### config.mk
export PLATFORM = asap7
export DESIGN_NAME = udma_eth_frame_reg_mq
export DESIGN_NICKNAME = d
export VERILOG_FILES = /design/src/rtl/udma_eth_frame_pkg.sv /design/src/rtl/udma_eth_frame_desc_q.sv /design/src/rtl/udma_eth_frame_reg_mq.sv
export SDC_FILE = /design/constraint.sdc
export NUM_CORES = 1
export LEC_CHECK = 0
export ABC_CLOCK_PERIOD_IN_PS = 300
export BUFFER_PORTS_ARGS = -buffer_cell BUFx2_ASAP7_75t_R
export CAP_MARGIN = 40
export CORE_MARGIN = 1
export CORE_UTILIZATION = 59
export CORNER = BC
export CTS_BUF_LIST = BUFx2_ASAP7_75t_R BUFx4_ASAP7_75t_R BUFx8_ASAP7_75t_R
export DETAILED_ROUTE_END_ITERATION = 12
export PLACE_DENSITY = 0.84
export SYNTH_ARGS = -nofsm -noshare
export SYNTH_HDL_FRONTEND = slang
export SYNTH_HIERARCHICAL = 1
export SYNTH_MINIMUM_KEEP_SIZE = 0
export SYNTH_SLANG_ARGS = --single-unit
### constraint.sdc
# times in ps, capacitances in fF
create_clock -name clk_i -period 300 [get_ports clk_i]
set_input_delay 30 -clock clk_i [delete_from_list [all_inputs] [get_ports clk_i]]
set_output_delay 30 -clock clk_i [all_outputs]
set_load 5 [all_outputs]
### src/rtl/udma_eth_frame_pkg.sv
// Shared definitions for the uDMA ethernet frame config/status block:
// register map, FRAME_CTRL bit positions and the frame descriptor type.
package udma_eth_frame_pkg;

   localparam logic [4:0] REG_RX_SADDR   = 5'h00;
   localparam logic [4:0] REG_RX_SIZE    = 5'h01;
   localparam logic [4:0] REG_RX_CFG     = 5'h02;
   localparam logic [4:0] REG_WHOAMI     = 5'h03;
   localparam logic [4:0] REG_TX_SADDR   = 5'h04;
   localparam logic [4:0] REG_TX_SIZE    = 5'h05;
   localparam logic [4:0] REG_TX_CFG     = 5'h06;
   localparam logic [4:0] REG_FRAME_CTRL = 5'h07;
   localparam logic [4:0] REG_FIFO_N     = 5'h08;
   localparam logic [4:0] REG_FIFO_FULL  = 5'h09;
   localparam logic [4:0] REG_FRAME_STAT = 5'h0A;
   localparam logic [4:0] REG_FRAME_POP  = 5'h0B;
   localparam logic [4:0] REG_FRAME_CNT  = 5'h0C;

   localparam logic [31:0] WHOAMI_VALUE = 32'hDEADBEF2;

   localparam int CFG_CONT_BIT = 0;
   localparam int CFG_EN_BIT   = 4;
   localparam int CFG_CLR_BIT  = 6;

   localparam int CTRL_BLOCKED_BIT = 0;
   localparam int CTRL_IRQ_EN_BIT  = 1;
   localparam int CTRL_FLUSH_BIT   = 2;
   localparam int CTRL_OVF_BIT     = 3;

   // Descriptor length field is sized for the largest supported LEN_WIDTH.
   localparam int DESC_LEN_W = 30;

   typedef struct packed {
      logic                  err;
      logic [DESC_LEN_W-1:0] len;
   } eth_frame_desc_t;

   // Channel CFG read-back layout.
   function automatic logic [31:0] cfg_read_word(input logic pending,
                                                 input logic en,
                                                 input logic cont);
      return {26'h0, pending, en, 3'h0, cont};
   endfunction

endpackage

### src/rtl/udma_eth_frame_desc_q.sv
// Synchronous descriptor FIFO. A pop is applied before a push so a full
// queue can accept a new entry in the same cycle it releases its head.
// Flush overrides any push/pop in the same cycle.
module udma_eth_frame_desc_q
   import udma_eth_frame_pkg::*;
#(
   parameter int DEPTH = 4
) (
   input  logic                     clk_i,
   input  logic                     rst_i,
   input  logic                     push_i,
   input  logic                     pop_i,
   input  logic                     flush_i,
   input  eth_frame_desc_t          desc_i,
   output eth_frame_desc_t          head_o,
   output logic [$clog2(DEPTH):0]   count_o,
   output logic [$clog2(DEPTH):0]   count_next_o,
   output logic                     full_o,
   output logic                     empty_o,
   output logic                     drop_o
);

   localparam int PTR_W = $clog2(DEPTH);
   localparam int CNT_W = PTR_W + 1;

   eth_frame_desc_t    mem_r [DEPTH];
   logic [PTR_W-1:0]   wr_ptr_r;
   logic [PTR_W-1:0]   rd_ptr_r;
   logic [CNT_W-1:0]   count_r;
   logic [CNT_W-1:0]   count_next_s;
   logic               full_s;
   logic               empty_s;
   logic               pop_eff_s;
   logic               push_eff_s;
   logic               drop_s;

   // Decode effective push/pop and the next occupancy.
   always_comb begin
      full_s       = (count_r == CNT_W'(DEPTH));
      empty_s      = (count_r == {CNT_W{1'b0}});
      pop_eff_s    = pop_i & ~empty_s & ~flush_i;
      push_eff_s   = push_i & (~full_s | pop_eff_s) & ~flush_i;
      drop_s       = push_i & full_s & ~pop_eff_s & ~flush_i;
      count_next_s = count_r;
      if (flush_i) begin
         count_next_s = {CNT_W{1'b0}};
      end else if (push_eff_s && !pop_eff_s) begin
         count_next_s = count_r + CNT_W'(1);
      end else if (pop_eff_s && !push_eff_s) begin
         count_next_s = count_r - CNT_W'(1);
      end else begin
         count_next_s = count_r;
      end
   end

   // Pointer, count and storage update.
   always_ff @(posedge clk_i or posedge rst_i) begin
      if (rst_i) begin
         wr_ptr_r <= {PTR_W{1'b0}};
         rd_ptr_r <= {PTR_W{1'b0}};
         count_r  <= {CNT_W{1'b0}};
         for (int i = 0; i < DEPTH; i++) begin
            mem_r[i] <= '0;
         end
      end else if (flush_i) begin
         wr_ptr_r <= {PTR_W{1'b0}};
         rd_ptr_r <= {PTR_W{1'b0}};
         count_r  <= {CNT_W{1'b0}};
      end else begin
         count_r <= count_next_s;
         if (pop_eff_s) begin
            rd_ptr_r <= rd_ptr_r + PTR_W'(1);
         end
         if (push_eff_s) begin
            mem_r[wr_ptr_r] <= desc_i;
            wr_ptr_r        <= wr_ptr_r + PTR_W'(1);
         end
      end
   end

   assign head_o       = mem_r[rd_ptr_r];
   assign count_o      = count_r;
   assign count_next_o = count_next_s;
   assign full_o       = full_s;
   assign empty_o      = empty_s;
   assign drop_o       = drop_s;

endmodule

### src/rtl/udma_eth_frame_reg_mq.sv
// uDMA ethernet frame configuration/status block with a multi-frame
// descriptor queue: channel registers, EOF edge detection, frame length
// counting, queue control, RX back-pressure and frame interrupt.
module udma_eth_frame_reg_mq
   import udma_eth_frame_pkg::*;
#(
   parameter int L2_AWIDTH_NOAL           = 12,
   parameter int TRANS_SIZE               = 16,
   parameter int RX_FIFO_BUFFER_DEPTH     = 1024,
   parameter int RX_FIFO_BUFFER_DEPTH_LOG = $clog2(RX_FIFO_BUFFER_DEPTH),
   parameter int FRAME_Q_DEPTH            = 4,
   parameter int LEN_WIDTH                = 16
) (
   input  logic                              clk_i,
   input  logic                              rst_i,
   input  logic [31:0]                       cfg_data_i,
   input  logic [4:0]                        cfg_addr_i,
   input  logic                              cfg_valid_i,
   input  logic                              cfg_rwn_i,
   output logic [31:0]                       cfg_data_o,
   output logic                              cfg_ready_o,
   output logic [L2_AWIDTH_NOAL-1:0]         cfg_rx_startaddr_o,
   output logic [TRANS_SIZE-1:0]             cfg_rx_size_o,
   output logic                              cfg_rx_continuous_o,
   output logic                              cfg_rx_en_o,
   output logic                              cfg_rx_clr_o,
   input  logic                              cfg_rx_en_i,
   input  logic                              cfg_rx_pending_i,
   input  logic [L2_AWIDTH_NOAL-1:0]         cfg_rx_curr_addr_i,
   input  logic [TRANS_SIZE-1:0]             cfg_rx_bytes_left_i,
   output logic [L2_AWIDTH_NOAL-1:0]         cfg_tx_startaddr_o,
   output logic [TRANS_SIZE-1:0]             cfg_tx_size_o,
   output logic                              cfg_tx_continuous_o,
   output logic                              cfg_tx_en_o,
   output logic                              cfg_tx_clr_o,
   input  logic                              cfg_tx_en_i,
   input  logic                              cfg_tx_pending_i,
   input  logic [L2_AWIDTH_NOAL-1:0]         cfg_tx_curr_addr_i,
   input  logic [TRANS_SIZE-1:0]             cfg_tx_bytes_left_i,
   input  logic                              rx_byte_valid_i,
   input  logic                              rx_eof_i,
   input  logic                              rx_err_i,
   input  logic [RX_FIFO_BUFFER_DEPTH_LOG:0] rx_fifo_elements_i,
   output logic                              rx_blocked_o,
   output logic                              irq_o
);

   localparam int CNT_W = $clog2(FRAME_Q_DEPTH) + 1;
   localparam int FE_W  = RX_FIFO_BUFFER_DEPTH_LOG + 1;
   localparam logic [LEN_WIDTH-1:0] LEN_MAX = {LEN_WIDTH{1'b1}};

   logic [L2_AWIDTH_NOAL-1:0] rx_saddr_r, tx_saddr_r;
   logic [TRANS_SIZE-1:0]     rx_size_r, tx_size_r;
   logic                      rx_cont_r, tx_cont_r;
   logic                      rx_en_r, rx_clr_r, tx_en_r, tx_clr_r;
   logic                      irq_en_r, ovf_r, eof_prev_r, blocked_r, irq_r;
   logic [LEN_WIDTH-1:0]      len_r;

   logic                      wr_s, eof_edge_s, len_inc_s;
   logic                      flush_s, pop_s, ovf_clr_s;
   logic [LEN_WIDTH-1:0]      len_plus_s;
   eth_frame_desc_t           push_desc_s, head_s;
   logic [CNT_W-1:0]          q_count_s, q_count_next_s;
   logic                      q_full_s, q_empty_s, q_drop_s;
   logic [31:0]               rdata_s;
   logic                      unused_ok_s;

   // Decode register writes and frame events for this cycle.
   always_comb begin
      wr_s        = cfg_valid_i & ~cfg_rwn_i;
      eof_edge_s  = rx_eof_i & ~eof_prev_r;
      len_inc_s   = rx_byte_valid_i & (len_r != LEN_MAX);
      len_plus_s  = len_inc_s ? (len_r + LEN_WIDTH'(1)) : len_r;
      flush_s     = wr_s & (cfg_addr_i == REG_FRAME_CTRL) & cfg_data_i[CTRL_FLUSH_BIT];
      ovf_clr_s   = wr_s & (cfg_addr_i == REG_FRAME_CTRL) & cfg_data_i[CTRL_OVF_BIT];
      pop_s       = wr_s & (cfg_addr_i == REG_FRAME_POP);
      push_desc_s.err = rx_err_i;
      push_desc_s.len = DESC_LEN_W'(len_plus_s);
   end

   udma_eth_frame_desc_q #(
      .DEPTH (FRAME_Q_DEPTH)
   ) i_desc_q (
      .clk_i        (clk_i),
      .rst_i        (rst_i),
      .push_i       (eof_edge_s),
      .pop_i        (pop_s),
      .flush_i      (flush_s),
      .desc_i       (push_desc_s),
      .head_o       (head_s),
      .count_o      (q_count_s),
      .count_next_o (q_count_next_s),
      .full_o       (q_full_s),
      .empty_o      (q_empty_s),
      .drop_o       (q_drop_s)
   );

   // Channel registers and one-cycle enable/clear pulses.
   always_ff @(posedge clk_i or posedge rst_i) begin
      if (rst_i) begin
         rx_saddr_r <= {L2_AWIDTH_NOAL{1'b0}};
         tx_saddr_r <= {L2_AWIDTH_NOAL{1'b0}};
         rx_size_r  <= {TRANS_SIZE{1'b0}};
         tx_size_r  <= {TRANS_SIZE{1'b0}};
         rx_cont_r  <= 1'b0;
         tx_cont_r  <= 1'b0;
         rx_en_r    <= 1'b0;
         rx_clr_r   <= 1'b0;
         tx_en_r    <= 1'b0;
         tx_clr_r   <= 1'b0;
         irq_en_r   <= 1'b0;
      end else begin
         rx_en_r  <= 1'b0;
         rx_clr_r <= 1'b0;
         tx_en_r  <= 1'b0;
         tx_clr_r <= 1'b0;
         if (wr_s) begin
            case (cfg_addr_i)
               REG_RX_SADDR: rx_saddr_r <= cfg_data_i[L2_AWIDTH_NOAL-1:0];
               REG_RX_SIZE:  rx_size_r  <= cfg_data_i[TRANS_SIZE-1:0];
               REG_RX_CFG: begin
                  rx_cont_r <= cfg_data_i[CFG_CONT_BIT];
                  rx_en_r   <= cfg_data_i[CFG_EN_BIT];
                  rx_clr_r  <= cfg_data_i[CFG_CLR_BIT];
               end
               REG_TX_SADDR: tx_saddr_r <= cfg_data_i[L2_AWIDTH_NOAL-1:0];
               REG_TX_SIZE:  tx_size_r  <= cfg_data_i[TRANS_SIZE-1:0];
               REG_TX_CFG: begin
                  tx_cont_r <= cfg_data_i[CFG_CONT_BIT];
                  tx_en_r   <= cfg_data_i[CFG_EN_BIT];
                  tx_clr_r  <= cfg_data_i[CFG_CLR_BIT];
               end
               REG_FRAME_CTRL: irq_en_r <= cfg_data_i[CTRL_IRQ_EN_BIT];
               default: ;
            endcase
         end
      end
   end

   // Frame length counter, EOF edge history, overflow flag, blocked and irq.
   always_ff @(posedge clk_i or posedge rst_i) begin
      if (rst_i) begin
         len_r      <= {LEN_WIDTH{1'b0}};
         eof_prev_r <= 1'b1;
         ovf_r      <= 1'b0;
         blocked_r  <= 1'b0;
         irq_r      <= 1'b0;
      end else begin
         eof_prev_r <= rx_eof_i;
         blocked_r  <= (q_count_next_s == CNT_W'(FRAME_Q_DEPTH));
         irq_r      <= irq_en_r & (q_count_next_s != {CNT_W{1'b0}});
         if (flush_s || eof_edge_s) begin
            len_r <= {LEN_WIDTH{1'b0}};
         end else begin
            len_r <= len_plus_s;
         end
         if (flush_s) begin
            ovf_r <= 1'b0;
         end else if (q_drop_s) begin
            ovf_r <= 1'b1;
         end else if (ovf_clr_s) begin
            ovf_r <= 1'b0;
         end
      end
   end

   // Combinational register read-back.
   always_comb begin
      rdata_s = 32'h0;
      case (cfg_addr_i)
         REG_RX_SADDR: rdata_s[L2_AWIDTH_NOAL-1:0] = cfg_rx_curr_addr_i;
         REG_RX_SIZE:  rdata_s[TRANS_SIZE-1:0]     = cfg_rx_bytes_left_i;
         REG_RX_CFG:   rdata_s = cfg_read_word(cfg_rx_pending_i, cfg_rx_en_i, rx_cont_r);
         REG_WHOAMI:   rdata_s = WHOAMI_VALUE;
         REG_TX_SADDR: rdata_s[L2_AWIDTH_NOAL-1:0] = cfg_tx_curr_addr_i;
         REG_TX_SIZE:  rdata_s[TRANS_SIZE-1:0]     = cfg_tx_bytes_left_i;
         REG_TX_CFG:   rdata_s = cfg_read_word(cfg_tx_pending_i, cfg_tx_en_i, tx_cont_r);
         REG_FRAME_CTRL: begin
            rdata_s[CTRL_BLOCKED_BIT] = blocked_r;
            rdata_s[CTRL_IRQ_EN_BIT]  = irq_en_r;
            rdata_s[CTRL_OVF_BIT]     = ovf_r;
         end
         REG_FIFO_N:    rdata_s[FE_W-1:0] = rx_fifo_elements_i;
         REG_FIFO_FULL: rdata_s[0] = (rx_fifo_elements_i == FE_W'(RX_FIFO_BUFFER_DEPTH));
         REG_FRAME_STAT: begin
            if (!q_empty_s) begin
               rdata_s[31]              = 1'b1;
               rdata_s[30]              = head_s.err;
               rdata_s[LEN_WIDTH-1:0]   = head_s.len[LEN_WIDTH-1:0];
            end else begin
               rdata_s = 32'h0;
            end
         end
         REG_FRAME_CNT: rdata_s[CNT_W-1:0] = q_count_s;
         default:       rdata_s = 32'h0;
      endcase
   end

   assign unused_ok_s = ^{cfg_data_i, head_s.len, q_full_s};

   assign cfg_data_o          = rdata_s;
   assign cfg_ready_o         = 1'b1;
   assign cfg_rx_startaddr_o  = rx_saddr_r;
   assign cfg_rx_size_o       = rx_size_r;
   assign cfg_rx_continuous_o = rx_cont_r;
   assign cfg_rx_en_o         = rx_en_r;
   assign cfg_rx_clr_o        = rx_clr_r;
   assign cfg_tx_startaddr_o  = tx_saddr_r;
   assign cfg_tx_size_o       = tx_size_r;
   assign cfg_tx_continuous_o = tx_cont_r;
   assign cfg_tx_en_o         = tx_en_r;
   assign cfg_tx_clr_o        = tx_clr_r;
   assign rx_blocked_o        = blocked_r;
   assign irq_o               = irq_r;

endmodule

### asap7_excerpts/config.mk
# From asap7/config.mk (excerpt)
# A value set with ?= is a default, which the design's own settings replace.
export DONT_USE_CELLS          = *x1p*_ASAP7* *xp*_ASAP7*
export DONT_USE_CELLS          += SDF* ICG*
export IO_PLACER_H             ?= M4
export IO_PLACER_V             ?= M5
export PLACE_DENSITY ?= 0.60
export MIN_ROUTING_LAYER       ?= M2
export MIN_CLK_ROUTING_LAYER   ?= M4
export MAX_ROUTING_LAYER       ?= M7
### asap7_excerpts/tech.lef
# From asap7/lef/asap7_tech_1x_201209.lef (excerpt)
LAYER M1
  TYPE ROUTING ;
  DIRECTION VERTICAL ;
  PITCH 0.036 ;
  WIDTH 0.018 ;
END M1
LAYER M2
  TYPE ROUTING ;
  DIRECTION HORIZONTAL ;
  WIDTH 0.018 ;
  PITCH 0.045 0.036 ;
END M2
LAYER M3
  TYPE ROUTING ;
  DIRECTION VERTICAL ;
  PITCH 0.036 ;
  WIDTH 0.018 ;
END M3
LAYER M4
  TYPE ROUTING ;
  DIRECTION HORIZONTAL ;
  PITCH 0.048 ;
  WIDTH 0.024 ;
END M4
LAYER M5
  TYPE ROUTING ;
  DIRECTION VERTICAL ;
  PITCH 0.048 ;
  WIDTH 0.024 ;
END M5
LAYER M6
  TYPE ROUTING ;
  DIRECTION HORIZONTAL ;
  PITCH 0.064 ;
  WIDTH 0.032 ;
END M6
LAYER M7
  TYPE ROUTING ;
  DIRECTION VERTICAL ;
  PITCH 0.064 ;
  WIDTH 0.032 ;
  TYPE ROUTING ;
  DIRECTION VERTICAL ;
END M7
# From asap7/lef/asap7sc7p5t_28_R_1x_220121a.lef (excerpt)
SITE asap7sc7p5t
  CLASS CORE ;
  SIZE 0.054 BY 0.270 ;
END asap7sc7p5t
### asap7_excerpts/setRC.tcl
# From asap7/setRC.tcl (excerpt)
# kohm/um and fF/um, for estimates until the routed wires are extracted.
set_layer_rc -layer M2 -resistance 4.62311E-02 -capacitance 1.84542E-01
set_layer_rc -layer M3 -resistance 3.63251E-02 -capacitance 1.53955E-01
set_layer_rc -layer M4 -resistance 2.03083E-02 -capacitance 1.89434E-01
set_layer_rc -layer M5 -resistance 1.93005E-02 -capacitance 1.71593E-01
set_layer_rc -layer M6 -resistance 1.18619E-02 -capacitance 1.76146E-01
set_layer_rc -layer M7 -resistance 1.25311E-02 -capacitance 1.47030E-01
set_wire_rc -signal -resistance 3.23151E-02 -capacitance 1.73323E-01
set_wire_rc -clock -resistance 5.13971E-02 -capacitance 1.44549E-01
### asap7_excerpts/cells.lib
/* Excerpt of the cell library that the flow read, with its values unchanged. It holds, for a
   selection of cell families, the type with the most total area after synthesis of run 1. Some
   cells of the worst setup path after synthesis of run 1 are included. Some of that path's arcs
   have their delay table, in full. The other tables are samples, cut to their first index points.
   Units and nominal conditions, the same in each file, are given once. Other cells, attributes and
   tables are omitted. */
/* asap7/lib/NLDM/asap7sc7p5t_AO_RVT_FF_nldm_211120.lib.gz */
library (asap7sc7p5t_AO_RVT_FF_nldm_211120) {
  delay_model : table_lookup;
  capacitive_load_unit (1,ff);
  leakage_power_unit : "1pW";
  time_unit : "1ps";
  voltage_unit : "1V";
  input_threshold_pct_fall : 50;
  input_threshold_pct_rise : 50;
  nom_temperature : 0;
  nom_voltage : 0.77;
  output_threshold_pct_fall : 50;
  output_threshold_pct_rise : 50;
  slew_lower_threshold_pct_fall : 10;
  slew_lower_threshold_pct_rise : 10;
  slew_upper_threshold_pct_fall : 90;
  slew_upper_threshold_pct_rise : 90;
  operating_conditions (PVT_0P77V_0C) {
    process : 1;
    temperature : 0;
    voltage : 0.77;
  }
  cell (AO21x1_ASAP7_75t_R) {
    area : 0.08748;
    leakage_power () {
      value : 82.0151;
    }
    pin (Y) {
      direction : output;
      function : "(A1 * A2) + (B)";
      max_capacitance : 46.08;
    }
    pin (A1) {
      direction : input;
      capacitance : 0.620008;
    }
    pin (A2) {
      direction : input;
      capacitance : 0.634173;
    }
    pin (B) {
      direction : input;
      capacitance : 0.634463;
    }
  }
}
/* asap7/lib/NLDM/asap7sc7p5t_INVBUF_RVT_FF_nldm_220122.lib.gz */
library (asap7sc7p5t_INVBUF_RVT_FF_nldm_211120) {
  lu_table_template (delay_template_7x7_x1) {
    variable_1 : input_net_transition;
    variable_2 : total_output_net_capacitance;
  }
  cell (BUFx2_ASAP7_75t_R) {
    area : 0.0729;
    leakage_power () {
      value : 86.9786;
    }
    pin (Y) {
      direction : output;
      function : "A";
      max_capacitance : 92.16;
    }
    pin (A) {
      direction : input;
      capacitance : 0.577042;
    }
  }
  cell (BUFx3_ASAP7_75t_R) {
    area : 0.08748;
    pin (Y) {
      direction : output;
      function : "A";
      max_capacitance : 92.16;
      timing () {
        related_pin : "A";
        timing_sense : positive_unate;
        timing_type : combinational;
        cell_rise (delay_template_7x7_x1) {
          index_1 ("5, 10, 20, 40, 80, 160, 320");
          index_2 ("1.44, 2.88, 5.76, 11.52, 23.04, 46.08, 92.16");
          values ( \
            "11.5991, 13.2707, 16.1685, 21.4832, 31.7658, 52.1587, 92.8633", \
            "13.1278, 14.7776, 17.6644, 22.9715, 33.2555, 53.6453, 94.3518", \
            "15.8255, 17.495, 20.3944, 25.6585, 35.9459, 56.3511, 97.0527", \
            "19.397, 21.1285, 24.0605, 29.4169, 39.6587, 60.0748, 100.767", \
            "24.01, 25.8579, 28.8689, 34.2457, 44.549, 64.9698, 105.804", \
            "29.7434, 31.8028, 35.0564, 40.4207, 50.6544, 71.1613, 111.883", \
            "36.184, 38.5544, 42.1955, 48.0169, 58.3653, 78.6883, 119.356" \
          );
        }
      }
    }
    pin (A) {
      direction : input;
      capacitance : 0.693513;
    }
  }
  cell (INVx1_ASAP7_75t_R) {
    area : 0.04374;
    leakage_power () {
      value : 32.6162;
    }
    pin (Y) {
      direction : output;
      function : "!A";
      max_capacitance : 46.08;
    }
    pin (A) {
      direction : input;
      capacitance : 0.683716;
    }
  }
}
/* asap7/lib/NLDM/asap7sc7p5t_OA_RVT_FF_nldm_211120.lib.gz */
library (asap7sc7p5t_OA_RVT_FF_nldm_211120) {
  cell (OA21x2_ASAP7_75t_R) {
    area : 0.10206;
    leakage_power () {
      value : 118.393;
    }
    pin (Y) {
      direction : output;
      function : "(A1 * B) + (A2 * B)";
      max_capacitance : 92.16;
    }
    pin (A1) {
      direction : input;
      capacitance : 0.618357;
    }
    pin (A2) {
      direction : input;
      capacitance : 0.64849;
    }
    pin (B) {
      direction : input;
      capacitance : 0.636321;
    }
  }
}
/* asap7/lib/NLDM/asap7sc7p5t_SIMPLE_RVT_FF_nldm_211120.lib.gz */
library (asap7sc7p5t_SIMPLE_RVT_FF_nldm_250407) {
  lu_table_template (delay_template_7x7) {
    variable_1 : input_net_transition;
    variable_2 : total_output_net_capacitance;
  }
  cell (OR3x1_ASAP7_75t_R) {
    area : 0.08748;
    pin (Y) {
      direction : output;
      function : "(A) + (B) + (C)";
      max_capacitance : 46.08;
      timing () {
        related_pin : "B";
        timing_sense : positive_unate;
        timing_type : combinational;
        cell_rise (delay_template_7x7) {
          index_1 ("5, 10, 20, 40, 80, 160, 320");
          index_2 ("0.72, 1.44, 2.88, 5.76, 11.52, 23.04, 46.08");
          values ( \
            "10.465, 12.5457, 16.4576, 24.0728, 39.1847, 69.3395, 129.615", \
            "11.9354, 14.0183, 17.9308, 25.5572, 40.6779, 70.8408, 131.114", \
            "14.0867, 16.209, 20.1569, 27.7995, 42.9295, 73.0971, 133.374", \
            "16.8454, 18.9615, 22.9153, 30.5989, 45.7668, 75.9396, 136.217", \
            "20.1797, 22.368, 26.316, 33.9728, 49.1718, 79.4249, 139.688", \
            "23.7771, 26.1307, 30.156, 37.7724, 52.9694, 83.2089, 143.625", \
            "26.5073, 29.2337, 33.5727, 41.271, 56.4909, 86.7424, 147.119" \
          );
        }
      }
    }
    pin (A) {
      direction : input;
      capacitance : 0.653695;
    }
    pin (B) {
      direction : input;
      capacitance : 0.613187;
    }
    pin (C) {
      direction : input;
      capacitance : 0.646268;
    }
  }
}
/* asap7/lib/NLDM/asap7sc7p5t_SEQ_RVT_FF_nldm_220123.lib */
library (asap7sc7p5t_SEQ_RVT_FF_nldm_220123) {
  power_lut_template (passive_power_template_7x1) {
    variable_1 : input_transition_time;
  }
  cell (DFFASRHQNx1_ASAP7_75t_R) {
    area : 0.37908;
    leakage_power () {
      value : 190.671;
    }
    pin (QN) {
      direction : output;
      function : "IQN";
      max_capacitance : 46.08;
    }
    pin (CLK) {
      direction : input;
      capacitance : 0.503152;
      internal_power () {
        when : "(!D * !RESETN * !SETN * !QN)";
        rise_power (passive_power_template_7x1) {
          index_1 ("5, 10, 20");
          values ( \
            "0.3345, 0.32966, 0.324972" \
          );
        }
      }
    }
    pin (D) {
      direction : input;
      capacitance : 0.623429;
    }
    pin (RESETN) {
      direction : input;
      capacitance : 0.802909;
    }
    pin (SETN) {
      direction : input;
      capacitance : 1.16446;
    }
    ff (IQN,IQNN) {
      clear : "!SETN";
      clocked_on : "CLK";
      next_state : "!D";
      preset : "!RESETN";
    }
  }
}
======== After elaboration in Yosys (flattened, before gate mapping) ========
Index checks and enable logic that the tools add are counted.
storage, ports and cells
  output and inout bits ................... 97
  input port bits ......................... 115
  word-level logic and storage cells ...... 132
  register bits after elaboration ......... 214
operators by class
  multiplexer cells ....................... 37
  reductions and logical operators ........ 20
  $lt $le $gt $ge ......................... 3
  $add $sub $neg .......................... 5
  eq/ne operators ......................... 16
  bitwise operators ....................... 24
operators by type and width
  kind                                                                   number
  124-bit bitwise mux                                                    1
  31-bit two-way mux                                                     3
  7-bit case mux with 9 select lines                                     1
  31-bit binary-select mux with 2-bit select                             1
  31-bit demux with 2-bit select                                         1
  16-bit two-way mux                                                     3
  16-bit case mux with 2 select lines                                    1
  5-bit by 4-bit equality test with 1-bit output, second input constant  5
  5-bit by 3-bit equality test with 1-bit output, second input constant  4
  16-bit by 1-bit adder with 16-bit output, second input constant        1
  16-bit inequality test, second input constant                          1
  4-bit case mux with 4 select lines                                     1
  2-bit AND reduction                                                    8
  1-bit bitwise AND                                                      15
  1-bit case mux with 7 select lines                                     2
  3-bit two-way mux                                                      4
  11-bit equality test, second input constant                            1
  1-bit two-way mux                                                      11
  1-bit case mux with 11 select lines                                    1
  5-bit by 2-bit equality test with 1-bit output, second input constant  2
  2-bit two-way mux                                                      5
  1-bit case mux with 9 select lines                                     1
  3-bit equality test, second input constant                             2
  3-bit >= comparator, second input constant                             2
  16 further kinds                                                       28

======== Logic depth before layout (Yosys ltp) ========
Gate-level depths: netlist of run 1.
  depth after elaboration ................. 16
  depth in mapped cells ................... 12
  depth with buffers taken out ............ 9

======== Modules after synthesis ========
Netlist of run 1, hierarchy kept.
by module, submodules not included
  module                 instances  cells an instance  area each (sq um)  seq. area each (sq um)
  udma_eth_frame_desc_q  1          777                103.839            49.659
  udma_eth_frame_reg_mq  1          514                69.547             31.464

======== Worst setup path after synthesis of run 1 ========
Ideal clock, no wire load.
  path kind ............................... input-to-reg
  start ................................... input cfg_rwn_i
  end ..................................... register irq_r, in the netlist irq_o
  cell stages on the path ................. 12
  required time ........................... 285.4 ps
  buffers on the path ..................... 3
  data arrival time ....................... 253.1 ps
  library setup time ...................... 14.6 ps
  setup slack ............................. 32.3 ps
  cell sequence ........................... INVx1 > AND2x2 > BUFx2 > BUFx2 > AND4x1 > BUFx3 > INVx2 > OR4x1 > NAND3x1 > AND4x1 > OR3x1 > AND2x2
between the ends
  elaborated cells on any way between the ends .. 20
  classes of those cells .................. 3 x mux; 12 x bitwise; 5 x reduce/logical
RTL lines
  item                                 RTL line                      source
  start: declaration                   udma_eth_frame_reg_mq.sv:19   input logic cfg_rwn_i,
  1-bit inverter (*)                   udma_eth_frame_reg_mq.sv:70   wr_s = cfg_valid_i & ~cfg_rwn_i;
  1-bit bitwise AND (*)                udma_eth_frame_reg_mq.sv:70
  1-bit bitwise AND (*)                udma_eth_frame_reg_mq.sv:76   pop_s = wr_s & (cfg_addr_i == REG_FRAME_POP);
  via pop_s                            udma_eth_frame_reg_mq.sv:60   logic flush_s, pop_s, ovf_clr_s;
  1-bit bitwise AND (*) (2 in series)  udma_eth_frame_desc_q.sv:41   pop_eff_s = pop_i & ~empty_s & ~flush_i;
  1-bit bitwise OR                     udma_eth_frame_desc_q.sv:42   push_eff_s = push_i & (~full_s | pop_eff_s) & ~flush_i;
  1-bit bitwise AND (2 in series)      udma_eth_frame_desc_q.sv:42
  1-bit zero test                      udma_eth_frame_desc_q.sv:49   end else if (pop_eff_s && !push_eff_s) begin
  1-bit logical AND                    udma_eth_frame_desc_q.sv:49
  3-bit two-way mux                    udma_eth_frame_desc_q.sv:49
  3-bit two-way mux (*)                udma_eth_frame_desc_q.sv:47   end else if (push_eff_s && !pop_eff_s) begin
  3-bit two-way mux (*)                udma_eth_frame_desc_q.sv:45   if (flush_i) begin
  via q_count_next_s[1]                udma_eth_frame_reg_mq.sv:63   logic [CNT_W-1:0] q_count_s, q_count_next_s;
  3-bit nonzero test (*)               udma_eth_frame_reg_mq.sv:151  irq_r <= irq_en_r & (q_count_next_s != {CNT_W{1'b0}});
  1-bit bitwise AND (*)                udma_eth_frame_reg_mq.sv:151
  end signal: assignment               udma_eth_frame_reg_mq.sv:151
  end: declaration                     udma_eth_frame_reg_mq.sv:56   logic irq_en_r, ovf_r, eof_prev_r, blocked_r, irq_r;
Mark *: on every way through the listed nets, which the timed path passes. The rest lies on a longest branch.
A chain may end at the register's enable or synchronous reset.

======== Use of the excerpt's cells after synthesis of run 1 ========
cells by type
  cell type         number  area of all instances (sq um)
  DFFASRHQNx1       214     81.123
  AO21x1            220     19.246
  OA21x2            186     18.983
  INVx1             221     9.667
  BUFx2             76      5.540
  OR3x1             48      4.199
  BUFx3             22      1.925
  other types (35)  304     32.703
  all cells         1,291   173.385

======== Cell delays on the worst setup path before layout of run 1 ========
Ideal clock, no wire load.
start of the path
  path kind ............................... input-to-reg
  input arrival ........................... 30.0 ps
arc by arc
  cell type  arc     edges         input slew (ps)  output load (fF)  cell delay (ps)  output arrival (ps)
  INVx1      A -> Y  fall -> rise  0.0              1.66              6.0              36.0
  AND2x2     B -> Y  rise -> rise  10.7             3.76              20.0             56.0
  BUFx2      A -> Y  rise -> rise  15.2             6.82              23.6             79.6
  BUFx2      A -> Y  rise -> rise  23.2             6.16              24.6             104.3
  AND4x1     C -> Y  rise -> rise  21.4             0.69              23.5             127.7
  BUFx3      A -> Y  rise -> rise  10.4             6.13              18.1             145.8
  INVx2      A -> Y  rise -> fall  15.4             4.93              11.6             157.5
  OR4x1      C -> Y  fall -> fall  15.2             1.28              29.1             186.6
  NAND3x1    C -> Y  fall -> rise  12.9             0.61              13.2             199.7
  AND4x1     B -> Y  rise -> rise  14.6             1.91              26.6             226.4
  OR3x1      B -> Y  rise -> rise  18.0             0.58              13.2             239.6
  AND2x2     B -> Y  rise -> rise  6.3              0.62              13.5             253.1
end of the path
  data arrival time ....................... 253.1 ps
  required time ........................... 285.4 ps
  setup slack ............................. 32.3 ps

==> results of run 1 <==
[registers in the layout, summed over array words and instances, names as in the netlist]
name                 cells
cfg_rx_clr_o             1
cfg_rx_continuous_o      1
cfg_tx_continuous_o      1
irq_o                    1
cfg_tx_startaddr_o      12
i_desc_q/count_o         3
rx_blocked_o             1
cfg_rx_en_o              1
cfg_tx_size_o           16
len_r                   16
irq_en_r                 1
ovf_r                    1
cfg_rx_startaddr_o      12
i_desc_q/wr_ptr_r        2
cfg_tx_clr_o             1
cfg_tx_en_o              1
cfg_rx_size_o           16
i_desc_q/mem_r          68
i_desc_q/rd_ptr_r        2
eof_prev_r               1
[layout by cell type, fill, tap and decap left out, types with 10 or more instances in the layout]
master         n
INVx1        162
OA21x2       130
OR3x1         34
TIEHIx1      159
BUFx8         17
NOR2x1        25
BUFx3         39
OR4x1         18
AO21x1       150
OA211x2       21
AO32x1        15
AND2x2        26
AO221x1       15
DFFASRHQNx1  158
AND3x1        18
NAND2x1       30
BUFx2        219
OR2x2         10
AND4x1        15
[power by group through the flow]
stage / Clock, W / Combinational [W] / Sequential [W]
floorplan: 0 / 0.00126 / 0.00121
global placement: 0 / 0.00142 / 0.00121
detailed placement: 0 / 0.00144 / 0.00122
CTS: 0.000629 / 0.00146 / 0.00120
global route: 0.000653 / 0.00157 / 0.00121
finish: 0.000630 / 0.00152 / 0.00120
[routing by layer]
| layer | up-vias | global-route usage | share of wire |
|---|---|---|---|
| M7 | - | 0 | 0 |
| M6 | 0 | 0 | 0.00061 |
| M5 | 2 | 0.0362 | 0.038 |
| M4 | 126 | 0.0370 | 0.18 |
| M3 | 1056 | 0.283 | 0.49 |
| M2 | 5621 | 0.309 | 0.29 |
| M1 | 3834 | - | - |
[repair_timing]
action	CTS	global route
setup endpoints to repair	8	10
cloned	1	2
pin swaps	0	4
gates resized for setup	7	20
hold endpoints to repair	81	12
setup buffers	0	4
hold buffers	33	5
[cell type report]
type	instances	area [µm²]
clock buffers	18	3.08
multi-input cells	558	56.2
flip-flops and latches	158	59.9
clock inverters	14	1.74
tie cells	164	7.17
fillers	1080	61.4
well taps	110	3.21
repair buffers	269	21.2
inverters	168	7.45
[critical path: cells and delay by family, from the launching register on]
| kind | cells | cell delay, ps |
|---|---|---|
| compound gates | 5 | 111 |
| buf+inv | 3 | 57 |
| flops | 1 | 45 |
[how the worst min path moves through the flow]
stage                         from                     end  slack [ps]  cells after the start
floorplan                 rx_eof_i              eof_prev_r          20                      0
global route         cfg_data_i[7]   cfg_tx_startaddr_o[7]         0.2                      3
finish               cfg_data_i[2]   cfg_tx_startaddr_o[2]           5                      3
detailed placement        rx_eof_i              eof_prev_r          32                      1
CTS                 cfg_data_i[10]  cfg_rx_startaddr_o[10]         0.5                      3
global placement          rx_eof_i              eof_prev_r          32                      1
[through the flow]
step                cell area, µm²  hold slack (ps)  setup TNS [ps]  setup slack, ps  power [W]
floorplan                      139             20.0               0             32.3    0.00246
global placement               151             31.9               0             26.9    0.00264
detailed placement             151             32.0               0             25.6    0.00265
CTS                            158            0.470           -26.6            -6.40    0.00329
global route                   160            0.178           -88.0            -13.1    0.00344
finish                         160             4.78           -12.5            -4.15    0.00335
==> results by group, run 1 <==
Die
  • Initial Utilization: 0.595
  • Die Ht: between 15 and 20 µm
  • Core area: 221 µm²
  • Die Span X: 16.9 µm
  • IO Count: 212
  • Cell row count: 55
  • Die ar.: 287 µm²

Global route
  • Global-route wire length before repair: 4940 µm
  • Grt total ovfl: 0
  • Vias in the first global route: around 9.4k
  • Largest net degree at the start of global routing: 54
  • GR Util All Layers: 0.136

Worst hold path
  • Hold Path Class: input port to flop

Route
  • DRT antenna net count: 0
  • Vias: 10.6k
  • M3 WL: 1620 µm
  • Detailed-route DRC error count: 0
  • Routed wire per std cell: 2.26 µm
  • Routed M2 length: around 960 µm
  • DR WL M4: 585 µm
  • DRT Pass-1 Iters: 4
  • Initial DRC Count: 296
  • Detailed Route WL: 3300 µm
  • Via/cell ratio: 7.29

Setup path
  • Crit path max fanout: 9
  • Reg2reg setup slack: 54 ps
  • Crit path kind: flop to output pin
  • CP Capture Point: cfg_data_o[7]
  • Crit path max-delay cell type: DFFASRHQNx1
  • Endpoint type of the worst setup path: output pin
  • Crit path cell chain: BUFx3, BUFx6f, OA211x2, AO21x1, AO32x1, AO221x1, AO221x1, BUFx3
  • Worst reg2reg path endpoint: i_desc_q/mem_r[14]
  • CP Data Required Time: 270 ps
  • Crit path largest cell delay: 45 ps
  • R2R depth: 6
  • Worst path arrival time: 274 ps
  • Crit. Startpoint: i_desc_q/rd_ptr_r[0]
  • Worst r2r src: len_r[4]
  • Worst setup SP type: flop

Placement
  • Port Buffers: 189
  • Post-DP HPWL: 2370 µm
  • Routability Congestion: approximately 0.60
  • # placed instances: 1382

Power
  • Leakage Power: 78.6 nW
  • Sequential share of power: 0.359
  • Sw Ratio: 0.358
  • P_int: around 0.0021 W
  • Max VDD drop: 6.52 mV
  • Psw: 0.00120 W
  • Clk pwr share: 0.188
  • Comb power frac: 0.453
  • Pwr per Cell Area: roughly 21000 nW/µm²

Clock network
  • Worst-Skew Late Latency: just under 60 ps
  • Clk buf depth: 2
  • Cts bufs inserted: 17
  • Root Driver: BUFx4
  • Sinks on Clock Net: 158
  • H-tree depth reported by CTS: 4
  • Clk slew on worst S/H paths: 16 ps
  • CTS tree: built

STA
  • Setup-failing EPs final: 5
  • Min Tclk post-route: approximately 300 ps
  • RSZ-0062 raised after global routing: yes
  • Final Max Slew Viols: 0
  • Max Clk Rate: 3290 MHz
  • Post-Route Skew: 4.36 ps
  • Actual slew at the worst max-slew pin: about 150 ps
  • Worst setup margin: -4.15 ps
  • Final period utilization: 1.01
  • Rel. slew slack: 0.543
  • Fin. Hold Viols: 0

Layout
  • ANT cells: 0
  • Layout Cells excl Fill: 1459
  • Area delta synth->final: 21.4%
  • Share of cells above drive strength 1: 0.388
  • Layout Utilization: 0.723
  • Nets: 1451

Run status
  • Violated checks: negative setup slack
  • Status: finished with violations

Synth
  • Cells after synthesis: 987
  • Yosys synthesis warning count: 33
  • Post-Syn Area: 132 µm²
  • Mean area per synthesized cell: between 0.1 and 0.15 µm²

Flow run
  • Max_cap viols: 0
Power figures use the tool's default switching activity.
==> run 2: changes to the inputs <==
--- a/config.mk
+++ b/config.mk
@@ -6,4 +6,5 @@
 export NUM_CORES = 1
 export LEC_CHECK = 0
+export ABC_AREA = 1
 export ABC_CLOCK_PERIOD_IN_PS = 300
 export BUFFER_PORTS_ARGS = -buffer_cell BUFx2_ASAP7_75t_R
@@ -14,5 +15,5 @@
 export CTS_BUF_LIST = BUFx2_ASAP7_75t_R BUFx4_ASAP7_75t_R BUFx8_ASAP7_75t_R
 export DETAILED_ROUTE_END_ITERATION = 12
-export PLACE_DENSITY = 0.84
+export PLACE_DENSITY = 0.83
 export SYNTH_ARGS = -nofsm -noshare
 export SYNTH_HDL_FRONTEND = slang
--- a/constraint.sdc
+++ b/constraint.sdc
@@ -3,3 +3,3 @@
 set_input_delay 30 -clock clk_i [delete_from_list [all_inputs] [get_ports clk_i]]
 set_output_delay 30 -clock clk_i [all_outputs]
-set_load 5 [all_outputs]
+set_load 10 [all_outputs]
==> results by group, run 2 <==
Run status
  • Status: completed

Die
  • Die Ht: 17.8 µm (+4.9%)
  • Cell row count: 58 (+5.5%)
  • IO Count: 212 (unchanged)
  • Core area: 246 µm² (+11%)
  • Die Span X: 17.8 µm (+4.9%)
  • Initial Utilization: 0.597 (+0.00126)
  • Die ar.: 316 µm² (+10%)

Global route
  • Largest net degree at the start of global routing: 44 (-19%)
  • Vias in the first global route: 9345 (-0.27%)
  • M2 Use GR: 0.286 (-0.0229)
  • Grt total ovfl: 0 (unchanged)
  • GR Util All Layers: 0.115 (-0.0210)
  • Global-route wire length before repair: 4750 µm (-3.8%)
  • Gr busiest metal: M2
  • GR Util M4: 0.0271 (-0.00988)
  • GR Util M3: 0.229 (-0.0539)

Layout
  • Commonest non-fill, non-tap cells in the layout: 200 x BUFx2, 171 x NOR2x1, 159 x INVx1, 159 x TIEHIx1, 158 x DFFASRHQNx1
  • Nets: 1574 (+8.5%)
  • Layout Cells excl Fill: 1588 (+8.8%)
  • Top reg by flops: i_desc_q/mem_r
  • ANT cells: 0 (unchanged)
  • Area delta synth->final: 17.8%
  • Share of cells above drive strength 1: 0.290 (-0.0984)
  • Layout fillers: 1244 (+15%)
  • Commonest non-fill, non-tap cell in the layout: BUFx2
  • Largest register FFs: 68 (unchanged)

Route
  • Routed wire per std cell: 1.89 µm (-16%)
  • DRT antenna net count: 0 (unchanged)
  • Initial DRC Count: 201 (-32%)
  • Detailed Route WL: 3010 µm (-8.7%)
  • Detailed-route DRC error count: 0 (unchanged)
  • Via/cell ratio: 6.54 (-10%)
  • Vias: 10.4k (-2.3%)
  • DRT Pass-1 Iters: 3 (-1)

Clock network
  • Clk buf depth: 2 (unchanged)
  • Cts bufs inserted: 17 (unchanged)
  • Clk slew on worst S/H paths: 14 ps (about the same)
  • CTS tree: built
  • Worst-Skew Late Latency: 59 ps (about the same)
  • Sinks on Clock Net: 158 (unchanged)
  • H-tree depth reported by CTS: 4 (unchanged)
  • Root Driver: BUFx4

Synth
  • Mean area per synthesized cell: 0.133 µm² (-0.48%)
  • Yosys synthesis warning count: 33 (unchanged)
  • Cells after synthesis: 1105 (+12%)
  • Post-Syn Area: 147 µm² (+11%)

STA
  • Max Clk Rate: 3420 MHz (+4.0%)
  • Rel. slew slack: 0.646 (+0.103)
  • Fin. Hold Viols: 0 (unchanged)
  • Min Tclk post-route: 292 ps (-11.8 ps)
  • Post-Route Skew: 4.42 ps (+0.0648 ps)
  • Final period utilization: 0.975 (-0.0392)
  • Final Max Slew Viols: 0 (unchanged)
  • Actual slew at the worst max-slew pin: 113 ps (-33.1 ps)
  • RSZ-0062 raised after global routing: yes
  • Setup-failing EPs final: 0 (-5)

Worst hold path
  • Startpoint of the worst hold path: cfg_rwn_i
  • Hold Path Class: input port to flop

Setup path
  • Crit path max fanout: 17 (+8)
  • Endpoint type of the worst setup path: output pin
  • Worst r2r src: len_r[5]
  • Worst path arrival time: 262 ps (-12 ps)
  • Worst setup SP type: flop
  • CP Data Required Time: 270 ps (about the same)
  • Crit. Startpoint: i_desc_q/rd_ptr_r[0]
  • Crit path kind: flop to output pin

Placement
  • Port Buffers: 189 (unchanged)
  • Post-DP HPWL: 2280 µm (-4.0%)
  • Routability Congestion: 0.563 (-6.3%)
  • # placed instances: 1525 (+10%)

Power
  • Leakage Power: 88.2 nW (+12%)
  • Pwr Total: 0.00323 W (-3.4%)
  • Pwr per Cell Area: 18700 nW/µm² (-11%)
  • Max VDD drop: 7.27 mV (+11%)

Flow run
  • Max_cap viols: 0 (unchanged)
-- run 2: path summary, 6_finish.rpt --
kind / end / slack, ps / depth (start not counted)
min: cfg_tx_continuous_o / 3 / 4
max in group asynchronous: i_desc_q/mem_r[77] / 198 / 5
max: cfg_data_o[14] / 8 / 7
min reg2reg: i_desc_q/mem_r[30] / 46 / 3
min in group asynchronous: cfg_tx_size_o[14] / 13 / 4
max reg2reg: i_desc_q/mem_r[0] / 37 / 9
-- run 2: repair_timing --
action	CTS	global route
pin swaps	0	2
gates cloned	0	1
endpoints found under the hold margin	71	1
hold buffers	15	1
endpoints found under the setup margin	14	8
resized for setup	10	15
setup buffers	1	13
-- run 2: layout make-up --
cell class	instances	area, µm²	share of cell area
sequential	158	59.9	0.346
tap	116	3.38	0.0196
clock buffer	21	3.40	0.0196
tie	164	7.17	0.0415
inverter	175	8.00	0.0463
timing repair buffer	251	20.3	0.118
multi-input combinational	692	69.7	0.403
clock inverter	11	1.02	0.00590
-- run 2: critical path, stage by stage, from the launching register on --
cell	delay (ps)
DFFASRHQNx1	54
BUFx3	20
BUFx4	28
AO21x1	19
AO21x1	17
NAND2x1	12
AO221x1	23
BUFx2	26
-- run 2: power breakdown --
| part | switching [W] | total [W] | internal [W] |
|---|---|---|---|
| sequential | 0.000157 | 0.00117 | 0.00102 |
| clock | 0.000315 | 0.000627 | 0.000312 |
| combinational | 0.000847 | 0.00143 | 0.000587 |
| total | 0.00132 | 0.00323 | 0.00191 |
-- run 2: per-layer routing --
metal  share of wire  vias up  routed length [µm]
M1                 -     3961                   -
M2              0.36     5538                1070
M3              0.48      788                1460
M4              0.14      102                 413
M5             0.022        0                  67
M6                 0        0                   0
M7                 0        -                   0
-- run 2: through the flow --
step / setup slack, ps / util / setup TNS [ps] / hold slack [ps] / instance area [µm²]
after global routing: -1.31 / 0.703 / -2.68 / 0.241 / 173
after floorplan: 15.9 / - / 0 / 20.0 / 154
final: 7.62 / 0.703 / 0 / 2.56 / 173
after CTS: -0.408 / 0.695 / -0.673 / 0.466 / 171
after detailed placement: 18.5 / 0.672 / 0 / 32.3 / 165
after global placement: 21.5 / 0.672 / 0 / 32.3 / 165
==> run 3: changes to the inputs <==
- PLACE_DENSITY: 0.83 -> 0.9
==> results by group, run 3 (synthesis gave the netlist of run 2 again) <==
Setup path
  • Worst path arrival time: 268 ps (+6 ps)
  • Crit path max fanout: 7 (-10)
  • CP Data Required Time: 270 ps (about the same)
  • Crit path max-delay cell type: DFFASRHQNx1
  • Worst setup SP type: flop
  • WP buf/inv: 2 (-1)
  • Endpoint type of the worst setup path: output pin
  • Crit path largest cell delay: 60 ps (+6 ps)
  • Crit path kind: flop to output pin
  • Crit path cell chain: BUFx10, AO21x1, AO21x1, NAND2x1, AND3x1, NOR2x1, AND2x2, NAND2x1, BUFx6f
  • Cell family with most CP delay: simple AND/OR/NAND/NOR gates

STA
  • Final period utilization: 0.994 (+0.0198)
  • Min Tclk post-route: 298 ps (+5.95 ps)
  • Rel. slew slack: 0.551 (-0.0955)
  • Actual slew at the worst max-slew pin: 144 ps (+30.6 ps)
  • Post-Route Skew: 5.64 ps (+1.22 ps)
  • RSZ-0062 raised after global routing: yes
  • Setup-failing EPs final: 0 (unchanged)
  • Final TNS setup: 0 ps (unchanged)
  • Min Hold Slack: -3.70 ps (-6.26 ps)
  • Fin. Hold Viols: 7 (+7)
  • Final Max Slew Viols: 0 (unchanged)
  • Max Clk Rate: 3350 MHz (-2.0%)

Clock network
  • Clk slew on worst S/H paths: 15 ps (about the same)
  • H-tree depth reported by CTS: 4 (unchanged)
  • Clk buf depth: 2 (unchanged)
  • Root Driver: BUFx4
  • Worst-Skew Late Latency: 61 ps (+2 ps)
  • CTS tree: built
  • Cts bufs inserted: 17 (unchanged)
  • Sinks on Clock Net: 158 (unchanged)

Layout
  • Top reg by flops: i_desc_q/mem_r
  • Commonest non-fill, non-tap cell in the layout: BUFx2
  • Commonest non-fill, non-tap cells in the layout: 189 x BUFx2, 171 x NOR2x1, 160 x INVx1
  • Share of cells above drive strength 1: 0.286 (-0.00456)
  • Nets: 1566 (-0.51%)
  • Area delta synth->final: 18.4%
  • Largest register FFs: 68 (unchanged)
  • Layout Utilization: 0.706 (+0.00362)
  • ANT cells: 0 (unchanged)

Route
  • Vias: 10.6k (+2.1%)
  • Detailed Route WL: 3130 µm (+4.1%)
  • Via/cell ratio: 6.71 (+2.6%)
  • Routed wire per std cell: 1.98 µm (+4.6%)
  • DRT Pass-1 Iters: 4 (+1)
  • DRT antenna net count: 0 (unchanged)
  • Initial DRC Count: 232 (+15%)
  • Detailed-route DRC error count: 0 (unchanged)

Placement
  • Post-DP HPWL: 2300 µm (+1.1%)
  • Routability Congestion: 0.572 (+1.6%)
  • Port Buffers: 189 (unchanged)

Global route
  • Grt total ovfl: 0 (unchanged)
  • GR Util All Layers: 0.119 (+0.00400)
  • Largest net degree at the start of global routing: 42 (-4.5%)
  • Vias in the first global route: 9812 (+5.0%)
  • Global-route wire length before repair: 4910 µm (+3.3%)

Power
  • Max VDD drop: 6.97 mV (-4.0%)
  • Pwr per Cell Area: 18800 nW/µm² (+0.42%)
  • Leakage Power: 87.8 nW (-0.53%)

Die
  • Die ar.: 316 µm² (unchanged)
  • Die Span X: 17.8 µm (unchanged)
  • IO Count: 212 (unchanged)
  • Initial Utilization: 0.597 (unchanged)
  • Die Ht: 17.8 µm (unchanged)
  • Core area: 246 µm² (unchanged)
  • Cell row count: 58 (unchanged)

Run status
  • Violated checks: negative hold slack
  • Status: finished with violations

Worst hold path
  • Hold Path Class: input port to async pin

Flow run
  • Max_cap viols: 0 (unchanged)
-- run 3: repair_timing --
| item | in CTS | in global routing |
|---|---|---|
| gates resized for setup | 12 | 35 |
| pin swaps | 1 | 18 |
| endpoints found under the hold margin | 18 | 0 |
| setup endpoints to repair | 16 | 12 |
| hold buffers | 14 | 0 |
| setup buffers | 3 | 5 |
| gates cloned | 1 | 2 |
-- run 3: final cells by class --
| type | count | area (µm²) |
|---|---|---|
| fill | 1108 | 72.2 |
| multi-input combinational | 692 | 69.7 |
| sequential | 158 | 59.9 |
| timing repair buffer | 242 | 19.8 |
| inverter | 175 | 7.98 |
| tie | 164 | 7.17 |
| tap | 116 | 3.38 |
| clock buffer | 18 | 3.08 |
| clock inverter | 14 | 2.76 |
| timing repair inverter | 1 | 0.0437 |
-- run 3: power breakdown --
group	leakage, nW	switching (W)	internal, W
Sequential	17.6	0.000165	0.00102
Combinational	66.3	0.000856	0.000577
Clock	3.85	0.000348	0.000304
Total	87.8	0.00137	0.00190
-- run 3: path summary, 6_finish.rpt --
path | start | end | slack [ps] | cells past startpoint
worst max register to register | len_r[12] | i_desc_q/mem_r[0] | 48 | 9
worst min-delay path | rst_i | i_desc_q/mem_r[63] | -4 | 2
worst min register to register | len_r[15] | len_r[15] | 45 | 1
min in group clk_i | cfg_rwn_i | cfg_tx_continuous_o | 2 | 4
max in group asynchronous | rst_i | cfg_tx_clr_o | 221 | 3
worst max-delay path | i_desc_q/rd_ptr_r[0] | cfg_data_o[2] | 2 | 9
-- run 3: worst reg2reg max path: stages, from the launching register on --
cell and delay, ps:
DFFASRHQNx1 54, NOR2x1 23, NAND2x1 20, NOR2x1 15, AOI21x1 11, BUFx3 32, XOR2x2 38, INVx1 18
NOR2x1 14, NOR2x1 10
-- run 3: per-layer routing --
layer	wire [µm]	global-route usage	vias up
M2	1020	0.272	5656
M3	1600	0.253	870
M5	106	0.0297	0
M4	404	0.0247	137
M1	-	-	3945
M6	0	0	0
M7	0	0	-
-- run 3: per-stage QoR --
stage / std cells / setup WS (ps) / total power, W / cell area [µm²]
after global routing: 1580 / -3.87 / 0.00335 / 174
after global placement: 1524 / 24.4 / 0.00254 / 165
after floorplan: 1266 / 15.9 / 0.00248 / 154
final: 1580 / 1.67 / 0.00326 / 174
after detailed placement: 1524 / 21.7 / 0.00256 / 165
after CTS: 1574 / 0.0516 / 0.00323 / 172
